## src/rtl/cpu_pkg.sv

```systemverilog
// Shared CPU types: branch condition codes, branch-unit FSM states and the condition evaluator.
package cpu_pkg;

  typedef enum logic [2:0] {
    AL = 3'd0,
    EQ = 3'd1,
    NE = 3'd2,
    LT = 3'd3,
    GE = 3'd4,
    GT = 3'd5,
    LE = 3'd6,
    NV = 3'd7
  } cond_e;

  typedef enum logic {
    IDLE = 1'b0,
    WAIT = 1'b1
  } bcu_state_e;

  // Branch taken decision from the N/Z flags.
  function automatic logic cond_taken(cond_e c, logic n, logic z);
    logic t;
    t = 1'b0;
    unique case (c)
      AL: t = 1'b1;
      EQ: t = z;
      NE: t = ~z;
      LT: t = n;
      GE: t = ~n;
      GT: t = ~n & ~z;
      LE: t = n | z;
      NV: t = 1'b0;
      default: t = 1'b0;
    endcase
    return t;
  endfunction

endpackage

```

## src/rtl/flag_pending_counter.sv

```systemverilog
// Saturating up/down count of outstanding flag writes; err latches any over/underflow until reset.
module flag_pending_counter #(
  parameter int unsigned PEND_W = 3
) (
  input  logic              clk,
  input  logic              rst,
  input  logic              inc,
  input  logic              dec,
  output logic [PEND_W-1:0] cnt,
  output logic              err
);

  localparam logic [PEND_W-1:0] CNT_MAX = '1;

  always_ff @(posedge clk or negedge rst) begin
    if (!rst) begin
      cnt <= '0;
      err <= 1'b0;
    end else begin
      unique case ({inc, dec})
        2'b10: begin
          if (cnt == CNT_MAX) err <= 1'b1;
          else                cnt <= cnt + PEND_W'(1);
        end
        2'b01: begin
          if (cnt == '0) err <= 1'b1;
          else           cnt <= cnt - PEND_W'(1);
        end
        default: ;
      endcase
    end
  end

endmodule

```

## src/rtl/branch_cond_unit.sv

```systemverilog
// Conditional-branch resolver: holds one branch until no flag writes are pending, then
// evaluates it against the registered N/Z flags and pulses the result to fetch.
module branch_cond_unit
  import cpu_pkg::*;
#(
  parameter int unsigned ADDR_W = 32,
  parameter int unsigned PEND_W = 3
) (
  input  logic              clk,
  input  logic              rst,
  input  logic              n_i,
  input  logic              z_i,
  input  logic              flag_set_i,
  input  logic              flag_done_i,
  input  logic              valid_i,
  output logic              ready_o,
  input  logic [2:0]        cond_i,
  input  logic [ADDR_W-1:0] target_i,
  input  logic              flush_i,
  output logic              resolve_o,
  output logic              taken_o,
  output logic [ADDR_W-1:0] target_o,
  output logic              err_o
);

  bcu_state_e        state;
  cond_e             cond_q;
  logic [ADDR_W-1:0] target_q;
  logic [PEND_W-1:0] pend_cnt;

  flag_pending_counter #(
    .PEND_W(PEND_W)
  ) u_pend (
    .clk (clk),
    .rst (rst),
    .inc (flag_set_i),
    .dec (flag_done_i),
    .cnt (pend_cnt),
    .err (err_o)
  );

  // Evaluation uses the registered count so a same-cycle final flag write is seen first.
  always_ff @(posedge clk or negedge rst) begin
    if (!rst) begin
      state     <= IDLE;
      cond_q    <= AL;
      target_q  <= '0;
      ready_o   <= 1'b1;
      resolve_o <= 1'b0;
      taken_o   <= 1'b0;
      target_o  <= '0;
    end else begin
      resolve_o <= 1'b0;
      unique case (state)
        IDLE: begin
          if (valid_i && ready_o) begin
            cond_q   <= cond_e'(cond_i);
            target_q <= target_i;
            state    <= WAIT;
            ready_o  <= 1'b0;
          end
        end
        WAIT: begin
          if (flush_i) begin
            state   <= IDLE;
            ready_o <= 1'b1;
          end else if (pend_cnt == '0) begin
            taken_o   <= cond_taken(cond_q, n_i, z_i);
            target_o  <= target_q;
            resolve_o <= 1'b1;
            state     <= IDLE;
            ready_o   <= 1'b1;
          end
        end
        default: begin
          state   <= IDLE;
          ready_o <= 1'b1;
        end
      endcase
    end
  end

endmodule

```

## config.mk

```make
export PLATFORM = ihp-sg13g2
export DESIGN_NAME = branch_cond_unit
export DESIGN_NICKNAME = d
export VERILOG_FILES = /design/src/rtl/cpu_pkg.sv /design/src/rtl/flag_pending_counter.sv /design/src/rtl/branch_cond_unit.sv
export SDC_FILE = /design/constraint.sdc
export NUM_CORES = 1
export LEC_CHECK = 0
export ABC_AREA = 1
export BUFFER_PORTS_ARGS = -buffer_cell sg13g2_buf_2
export CAP_MARGIN = 5
export CORE_ASPECT_RATIO = 2
export CORE_MARGIN = 20
export CORE_UTILIZATION = 45
export CTS_BUF_LIST = sg13g2_buf_4 sg13g2_buf_8 sg13g2_buf_16
export CTS_CLUSTER_DIAMETER = 120
export CTS_CLUSTER_SIZE = 6
export DETAILED_ROUTE_END_ITERATION = 12
export PLACE_DENSITY = 0.7
export SETUP_SLACK_MARGIN = 0.02
export SYNTH_ARGS = -nofsm -noshare
export SYNTH_HDL_FRONTEND = slang
export SYNTH_SLANG_ARGS = --single-unit
```

## constraint.sdc

```tcl
create_clock -name clk -period 0.86 [get_ports clk]
set_input_delay 0.086 -clock clk [delete_from_list [all_inputs] [get_ports clk]]
set_output_delay 0.086 -clock clk [all_outputs]
set_load 0.005 [all_outputs]
```

==> results.json, run 1 <==
{
  "layout_setup_ws_ps": -11.77,
  "fanout_violations": 1,
  "htreeDepth": 4,
  "setup_viol": 2,
  "nWellTaps": 0,
  "skew_ps": 4.180,
  "avgSynthCellArea_um2": 21.10,
  "syn_nets": 310,
  "clk_latency_ps": 290,
  "overflow": 0,
  "die_w_um": 119.1,
  "hold_ws_ps": 83.24,
  "n_antenna_cell": 0,
  "hold_viol": 0,
  "crit_start": "state",
  "timing.rr.end": "target_q[12]",
  "r2r_cells": 7,
  "synth_top_cells_by_area": "dfrbpq_1, mux2_1, nand2_1",
  "synth_cells": 267,
  "portBuffers": 78,
  "path_class": "reg -> reg",
  "nNetsFinal": 476,
  "drv_cap": 0,
  "core_area_um2": 12200,
  "clkTransAtPathRegs_ps": 30,
  "outcome": "complete, but fails checks",
  "cp-start-kind": "flop",
  "p_per_area_nw_per_um2": 1751,
  "finalCritPeriodShare_pct": 101.4,
  "required_ps": 1020,
  "die-area_um2": 23610,
  "path_max_fanout": 8,
  "slew_headroom_pct": 90.84,
  "drv_slew": 0,
  "num_rows": 41,
  "grt_max_degree": 17,
  "fill_cells": 529,
  "drc": 0,
  "place_hpwl_um": 7922,
  "first_pass_iters": 4,
  "period_minus_slack_ps": 871.8,
  "final_cell_mix": "buf_2, dfrbpq_1, nand2_1",
  "wl_um": 11050,
  "netlist-cell-type-count": 19,
  "total_power_mw": 14.59,
  "root_buffer": "buf_8",
  "die_h_um": 198.2,
  "place_congestion": 0.5038,
  "cts_buffers": 17,
  "yosysSeqAreaShare_pct": 65.22,
  "violations": "fanout limit, setup timing",
  "worst_slew_pin_slew_ps": 229.7,
  "vias": 2349,
  "yosysTopAreaCellShare_pct": 65.22,
  "initial_core_util_pct": 46.18,
  "cts_buffer_depth": 2,
  "crit_path_end": "target_q[12]",
  "cts_sinks": 75,
  "routedWlPerCell_um": 25.35,
  "cp.arrival_ps": 1040,
  "worstSetupEndpointType": "flop",
  "p_leak_nw": 330.1,
  "r2r_slack_ps": -10,
  "drt_iter0_drc": 80,
  "synthesis.area_um2": 5634,
  "grt_pass1_vias": 2512,
  "ios": 79,
  "fmax_ghz": 1.147,
  "grt_pass1_wl_um": 16840,
  "rr_startpoint": "state",
  "hp-class": "in -> reg",
  "yosys_warnings": 1,
  "syn2layout_area_growth_pct": 47.89,
  "ys_ff_latch": 75,
  "rsz0062_at_grt": "yes",
  "vias_per_cell": 5.388,
  "final_antenna_net_count": 0,
  "drive_gt1_share_pct": 34.40,
  "synth_top_area_cell": "dfrbpq_1",
  "vdd_ir_drop_max_uv": 8302,
  "fin_util_pct": 68.29,
  "antenna_found_initial": 0,
  "track_usage_pct": 6.724,
  "final_common_cell": "buf_2",
  "cts_tree": "built"
}
## metal layers
| metal | share of wire, % | global-route usage [%] | routed length (µm) | up-vias |
|---|---|---|---|---|
| Metal3 | 38 | 9.041 | 4194 | 20 |
| Metal4 | 0.64 | 0 | 71 | 0 |
| Metal5 | 0 | 0 | 0 | - |
| Metal2 | 61 | 19.15 | 6785 | 1060 |
| Metal1 | - | - | - | 1269 |
## state kept, by name, summed over array words and instances (netlist names)
name and flops:
target_o 32, resolve_o 1, cond_q 3, ready_o 1, target_q 32, u_pend.cnt 3, state 1, u_pend.err 1
taken_o 1
## layout make-up
cell class | count | area [µm²] | area share (%)
Sequential cell | 75 | 3676 | 44.12
Timing Repair Buffer | 159 | 2061 | 24.74
Multi-Input combinational cell | 152 | 1658 | 19.90
Clock buffer | 17 | 749.3 | 8.994
Inverter | 28 | 159.7 | 1.916
Clock inverter | 5 | 27.22 | 0.3267
## report_power, final
group          switching, mW  internal, mW  total [mW]
sequential             0.474          6.92        7.39
clock                   1.13          2.80        3.92
combinational           1.35          1.92        3.27
total                   2.95          11.6        14.6
## cells in the mapped netlist
cell       n
nand2_1   41
nor2_2     1
buf_16     2
buf_2      3
buf_4      6
dfrbpq_1  75
xnor2_1    2
o21ai_1   20
nor3_2     1
inv_2      2
mux2_1    32
nor2_1    23
inv_1     26
nand3_1    6
nand2_2    1
a21oi_1   22
or2_1      1
buf_8      1
nor2b_1    2
## stage by stage
step	TNS (ps)	cells	setup slack, ps	instance area (µm²)
floorplan	0	267	77.46	5634
global placement	0	374	19.86	6501
detailed placement	-27.53	375	-7.549	6508
CTS	0	437	2.242	7942
global route	-1124	436	-67.85	8332
finish	-22.21	436	-11.77	8332
## repair_timing
item | CTS | global route
setup endpoints to repair | 47 | 61
setup buffers | 5 | 2
gates resized for setup | 13 | 48
hold buffers | 35 | 0
pin swaps | 3 | 9
hold endpoints to repair | 35 | 0
gates cloned | 0 | 0
## how the worst min path moves through the flow
| stage | from | endpoint | slack [ps] | cells after the start |
|---|---|---|---|---|
| after floorplan | rst | cond_q[0] | 180 | 0 |
| after global placement | target_i[11] | target_q[11] | 260 | 3 |
| after detailed placement | target_i[10] | target_q[10] | 260 | 3 |
| after CTS | flush_i | state | 60 | 5 |
| after global routing | flush_i | state | 80 | 5 |
| final | flush_i | state | 80 | 5 |
## worst max-delay path, cell delays in order (launching register included)
cell and delay, ps:
dfrbpq_1 170, inv_2 40, nand3_1 120, buf_8 140
buf_16 90, buf_16 80, nor2_2 50, a21oi_1 40
## kinds of logic after synthesis
| family | synth area share, % |
|---|---|
| simple gates | 10.37 |
| mux | 10.31 |
| compound gates | 6.763 |
| xor+xnor | 0.5153 |
| buf+inv | 6.828 |
| flops | 65.22 |
Note: power is estimated with default switching activity, not from simulation.
==> run 2: changes to the inputs <==
--- a/config.mk
+++ b/config.mk
@@ -5,7 +5,7 @@
 export SDC_FILE = /design/constraint.sdc
 export NUM_CORES = 1
 export LEC_CHECK = 0
-export ABC_AREA = 1
+export ABC_AREA = 0
 export BUFFER_PORTS_ARGS = -buffer_cell sg13g2_buf_2
 export CAP_MARGIN = 5
 export CORE_ASPECT_RATIO = 2
@@ -15,7 +15,7 @@
 export CTS_CLUSTER_DIAMETER = 120
 export CTS_CLUSTER_SIZE = 6
 export DETAILED_ROUTE_END_ITERATION = 12
-export PLACE_DENSITY = 0.7
+export PLACE_DENSITY = 0.71
 export SETUP_SLACK_MARGIN = 0.02
 export SYNTH_ARGS = -nofsm -noshare
 export SYNTH_HDL_FRONTEND = slang
==> run 2 against run 1 <==
Net effect: the flow still finishes with violations (fanout limit, setup timing); wire length decreased by 6.1%; first-iteration DRC count is 1.3% higher; die area decreased by 1.8%; combinational power fell by 63%; setup slack got worse by 25 ps; register-to-register slack got worse by 30 ps; design area decreased by 4.2%; clock power grew 2%; final cell count fell by 14%; critical path depth decreased by 2; synthesized cell count decreased by 26%; sequential power down 12%; largest cell class unchanged; largest power group unchanged.
==> results.json, run 2 <==
{
  "avgSynthCellArea_um2": 27.74,
  "yosys_warnings": 1,
  "n_antenna_cell": 0,
  "synthesis.area_um2": 5492,
  "nWellTaps": 0,
  "portBuffers": 78,
  "hold_viol": 0,
  "cts_buffer_depth": 2,
  "first_pass_iters": 4,
  "grt_pass1_wl_um": 16170,
  "cts_sinks": 75,
  "ios": 79,
  "fill_cells": 500,
  "grt_max_degree": 17,
  "worst_slew_pin_slew_ps": 169.0,
  "synth.top_cells.by_count": "dfrbpq_1, mux2_1, o21ai_1",
  "die_w_um": 118.1,
  "initial_core_util_pct": 46.71,
  "antenna_found_initial": 0,
  "dpl-instance-area_um2": 6496,
  "drv_slew": 0,
  "final_cell_mix": "buf_2, dfrbpq_1, mux2_1",
  "fanout_violations": 1,
  "netlist-cell-type-count": 20,
  "p_per_area_nw_per_um2": 1473,
  "p_leak_nw": 318.8,
  "cp.arrival_ps": 1070,
  "overflow": 0,
  "synthFlopType": "dfrbpq_1",
  "core_area_um2": 11760,
  "fmax_ghz": 1.115,
  "ys_ff_latch": 75,
  "reg_top3": "target_o: 32 flops, target_q: 32 flops",
  "die_h_um": 196.2,
  "drt_iter0_drc": 81,
  "hp-class": "in -> reg",
  "use_metal2_pct": 19.30,
  "root_buffer": "buf_8",
  "htreeDepth": 4,
  "clkTransAtPathRegs_ps": 30,
  "rsz0062_at_grt": "yes",
  "pre_cts_ws_ps": -35.94,
  "cts_buffers": 17,
  "yosysTopAreaCellShare_pct": 66.90,
  "track_usage_pct": 6.559,
  "skew_ps": 6.047,
  "place_congestion": 0.5100,
  "drc": 0,
  "use_metal4_pct": 0,
  "required_ps": 1030,
  "syn2layout_area_growth_pct": 45.36,
  "period_minus_slack_ps": 896.9,
  "outcome": "complete, but fails checks",
  "place_hpwl_um": 7745,
  "syn_nets": 241,
  "post-synth-top-count-cell": "dfrbpq_1",
  "cts_tree": "built",
  "synth_top_area_cell": "dfrbpq_1",
  "use_metal3_pct": 8.308,
  "die-area_um2": 23180,
  "synth_top_cells_by_area": "dfrbpq_1, mux2_1, buf_8",
  "num_rows": 40,
  "path_max_fanout": 8,
  "fin_area_um2": 7983,
  "drv_cap": 0,
  "final_common_cell": "buf_2",
  "drive_gt1_share_pct": 32.53,
  "wl_um": 10380,
  "grt_pass1_vias": 2292,
  "cp-start-kind": "flop",
  "path_class": "reg -> reg",
  "violations": "fanout limit, setup timing",
  "vias": 2075,
  "yosysSeqAreaShare_pct": 66.90,
  "vdd_ir_drop_max_uv": 13830,
  "routedWlPerCell_um": 27.67,
  "final_antenna_net_count": 0,
  "fin_util_pct": 67.90,
  "setup_viol": 30,
  "nNetsFinal": 406,
  "vias_per_cell": 5.533,
  "top_usage_layer": "Metal2",
  "slew_headroom_pct": 93.26,
  "layout_setup_ws_ps": -36.91,
  "worstSetupEndpointType": "flop",
  "synth_cells": 198,
  "clk_latency_ps": 290,
  "finalCritPeriodShare_pct": 104.3
}
## run 2: cell count changes after synthesis, moves of 3 or more
| cell | delta |
|---|---|
| inv_1 | -22 |
| nand2_1 | -36 |
| nand2b_1 | +5 |
| nor2_1 | -21 |
| nand3_1 | -5 |
| o21ai_1 | -9 |
| mux2_1 | +35 |
| a21oi_1 | -16 |
| nor2b_1 | +3 |
| buf_8 | +5 |
| buf_4 | -5 |
## run 2: per-layer routing
metal	part of all wire [%]	wire, µm	vias to the layer above
Metal5	0	0	-
Metal4	0.53	55	0
Metal3	37	3804	21
Metal2	63	6517	945
Metal1	-	-	1109
## run 2: cell type report
class                      count  area (µm²)  share of cell area [%]
clock buffer                  17       749.3                   9.386
clock inverter                14       76.20                  0.9545
inverter                       4       21.77                  0.2727
multi-input combinational    111        1637                   20.50
sequential                    75        3678                   46.07
timing repair buffer         154        1822                   22.82
## run 2: worst paths after layout
check	from	end	slack (ps)	cells past startpoint
setup / recovery	u_pend.cnt[2]	target_o[15]	-40	5
hold / removal	target_i[11]	target_q[11]	3	2
setup reg to reg	u_pend.cnt[2]	target_o[15]	-40	5
hold reg to reg	taken_o	taken_o	290	2
max in group asynchronous	rst	target_o[19]	540	3
min in group asynchronous	rst	target_q[27]	90	2
## run 2: repair_timing
item | 4_1_cts | 5_1_grt
gates resized for setup | 4 | 1
pin swaps | 2 | 1
setup buffers | 0 | 5
cloned | 0 | 0
endpoints found under the setup margin | 60 | 59
endpoints found under the hold margin | 34 | 0
hold buffers | 34 | 0
## run 2: power breakdown
part	switching (mW)	total (mW)	internal (mW)
clock network	1.17	4.00	2.83
logic	0.421	1.22	0.798
registers	0.385	6.54	6.16
## run 2: cell families (layout without fill, tap and decap cells)
logic type	Yosys count	in the layout	share of synthesized area, %
DFF	75	75	66.90
muxes	67	67	22.13
and+or+nand+nor	23	23	3.832
AOI/OAI and AO/OA	21	21	3.732
buffers and inverters	12	189	3.403
## run 2: through the flow
| stage | cells | hold WS, ps | power [mW] | TNS, ps |
|---|---|---|---|---|
| 2_1_floorplan | 198 | 183.0 | 7.128 | -746.6 |
| 3_3_place_gp | 305 | 272.0 | 7.643 | -108.9 |
| 3_5_place_dp | 305 | 276.6 | 7.703 | -579.1 |
| 4_1_cts | 370 | 2.263 | 11.84 | -805.5 |
| 5_1_grt | 375 | 6.317 | 12.18 | -2477 |
| 6_report | 375 | 2.606 | 11.76 | -532.5 |
## run 2: critical path, stage by stage (launching register included)
cell	delay, ps
dfrbpq_2	180
nor3_2	100
nand3b_1	130
buf_4	130
buf_2	100
mux2_1	140
==> run 3: changes to the inputs <==
--- a/config.mk
+++ b/config.mk
@@ -15,8 +15,8 @@
 export CTS_CLUSTER_DIAMETER = 120
 export CTS_CLUSTER_SIZE = 6
 export DETAILED_ROUTE_END_ITERATION = 12
-export PLACE_DENSITY = 0.71
-export SETUP_SLACK_MARGIN = 0.02
+export PLACE_DENSITY_LB_ADDON = 0.15
+export SETUP_SLACK_MARGIN = 0.2
 export SYNTH_ARGS = -nofsm -noshare
 export SYNTH_HDL_FRONTEND = slang
 export SYNTH_SLANG_ARGS = --single-unit
==> constraint.sdc (replaced) <==
create_clock -name clk -period 0.86 [get_ports clk]
set_input_delay 0.043 -clock clk [delete_from_list [all_inputs] [get_ports clk]]
set_output_delay 0.043 -clock clk [all_outputs]
set_load 0.005 [all_outputs]
==> run 3 against run 2 <==
Net effect: the run still ends with fanout limit, setup timing unresolved; worst hold slack better by 12 ps; global-route usage about the same; non-clock buffer count increased by 17; highest routed layer unchanged; fmax decreased by 0.46%; largest power group unchanged.
==> results.json, run 3 (synthesis results as in run 2) <==
{
  "portBuffers": 78,
  "nNetsFinal": 423,
  "hold_ws_ps": 14.33,
  "top_usage_layer": "Metal2",
  "final_antenna_net_count": 0,
  "place_congestion": 0.5289,
  "finalCritPeriodShare_pct": 104.8,
  "die_h_um": 196.2,
  "violations": "fanout limit, setup timing",
  "cts_buffer_depth": 2,
  "first_pass_iters": 4,
  "cts_tree": "built",
  "pwr-share-comb_pct": 11.7,
  "fmax_ghz": 1.110,
  "clkTransAtPathRegs_ps": 30,
  "worstSetupEndpointType": "flop",
  "cp.arrival_ps": 1080,
  "root_buffer": "buf_8",
  "outcome": "complete, but fails checks",
  "p_leak_nw": 302.1,
  "p_int_mw": 9.962,
  "overflow": 0,
  "path_max_fanout": 6,
  "fanout_violations": 1,
  "hp-class": "in -> async",
  "vias": 2041,
  "use_metal3_pct": 8.710,
  "syn2layout_area_growth_pct": 54.31,
  "track_usage_pct": 6.603,
  "ios": 79,
  "period_minus_slack_ps": 901.0,
  "skew_ps": 17.49,
  "p_switching_mw": 2.022,
  "grt_pass1_vias": 2265,
  "p_per_area_nw_per_um2": 1414,
  "hold_viol": 0,
  "path_class": "reg -> reg",
  "cpMostUsedCell": "buf_4",
  "finalSetupTns_ps": -748.1,
  "num_rows": 40,
  "drt_iter0_drc": 80,
  "worst_slew_pin_slew_ps": 208.4,
  "grt_max_degree": 17,
  "htreeDepth": 4,
  "vias_per_cell": 5.193,
  "n_antenna_cell": 0,
  "crit_slowest_cell": "dfrbpq_2",
  "final_common_cell": "buf_2",
  "clk_latency_ps": 300,
  "p_seq_share_pct": 54.8,
  "dpl-instance-area_um2": 6546,
  "layout_setup_ws_ps": -41.02,
  "die_w_um": 118.1,
  "antenna_found_initial": 0,
  "initial_core_util_pct": 46.71,
  "nWellTaps": 0,
  "drv_cap": 0,
  "routedWlPerCell_um": 26.98,
  "drc": 0,
  "place_hpwl_um": 7558,
  "rsz0062_at_grt": "yes",
  "cts_buffers": 17,
  "vdd_ir_drop_max_uv": 16040,
  "die-area_um2": 23180,
  "max_stage_delay_ps": 190,
  "clkPwrFrac_pct": 33.4,
  "setup_viol": 37,
  "slew_headroom_pct": 91.69,
  "required_ps": 1040,
  "drive_gt1_share_pct": 36.64,
  "reg_top3": "target_o: 32 flops, target_q: 32 flops",
  "cp-start-kind": "flop",
  "cts_sinks": 75,
  "use_metal2_pct": 18.97,
  "fin_area_um2": 8475,
  "drv_slew": 0,
  "crit_chain": "nor3_2, nand3b_1, buf_4, buf_4, mux2_1",
  "final_cell_mix": "buf_2, mux2_1, dfrbpq_1",
  "core_area_um2": 11760,
  "use_metal4_pct": 0,
  "grt_pass1_wl_um": 16070,
  "wl_um": 10600,
  "switching_share_pct": 16.87
}
run 3: worst max-delay path, delay by kind of cell, from the launching register on:
kind | cells | cell delay, ps
buf+inv | 2 | 230
simple gates | 2 | 230
flops | 1 | 190
mux | 1 | 140
run 3: cell type report:
class | count | area [µm²]
clock buffers | 17 | 749.3
clock inverters | 15 | 81.65
fillers | 469 | 3282
inverters | 4 | 36.29
multi-input cells | 111 | 1647
flip-flops and latches | 75 | 3700
repair buffers | 171 | 2261
run 3: power by group through the flow:
stage | logic (mW) | registers (mW) | clock network [mW]
2_1_floorplan | 0.630 | 6.50 | 0
3_3_place_gp | 1.10 | 6.57 | 0
3_5_place_dp | 1.12 | 6.60 | 0
4_1_cts | 1.30 | 6.56 | 4.05
5_1_grt | 1.55 | 6.66 | 4.21
6_report | 1.41 | 6.57 | 4.01
run 3: metrics by stage:
| step | power [mW] | setup WS (ps) | cells | util [%] |
|---|---|---|---|---|
| after floorplan | 7.129 | -27.29 | 198 | - |
| after global placement | 7.669 | -28.86 | 306 | 55.68 |
| after detailed placement | 7.713 | -34.56 | 306 | 55.68 |
| after CTS | 11.91 | -33.38 | 382 | 70.09 |
| after global routing | 12.42 | -129.3 | 393 | 72.08 |
| final | 11.98 | -41.02 | 393 | 72.08 |
run 3: worst paths after layout:
kind,startpoint,end,slack [ps],cells after the start
worst max-delay path,u_pend.cnt[0],target_o[11],-40,5
worst min-delay path,rst,target_q[0],10,1
worst max register to register,u_pend.cnt[0],target_o[11],-40,5
worst min register to register,taken_o,taken_o,290,2
max in group asynchronous,rst,target_o[11],490,3
min in group clk,z_i,taken_o,20,3
run 3: routing by layer:
metal | vias up | routed length, µm
Metal5 | - | 0
Metal4 | 0 | 70
Metal3 | 10 | 3944
Metal2 | 883 | 6587
Metal1 | 1148 | -
run 3: what timing repair did:
| item | in CTS | in global routing |
|---|---|---|
| setup buffers | 8 | 11 |
| endpoints found under the setup margin | 74 | 88 |
| resized for setup | 22 | 21 |
| pin swaps | 2 | 6 |
| hold endpoints to repair | 36 | 0 |
| hold buffers | 36 | 0 |
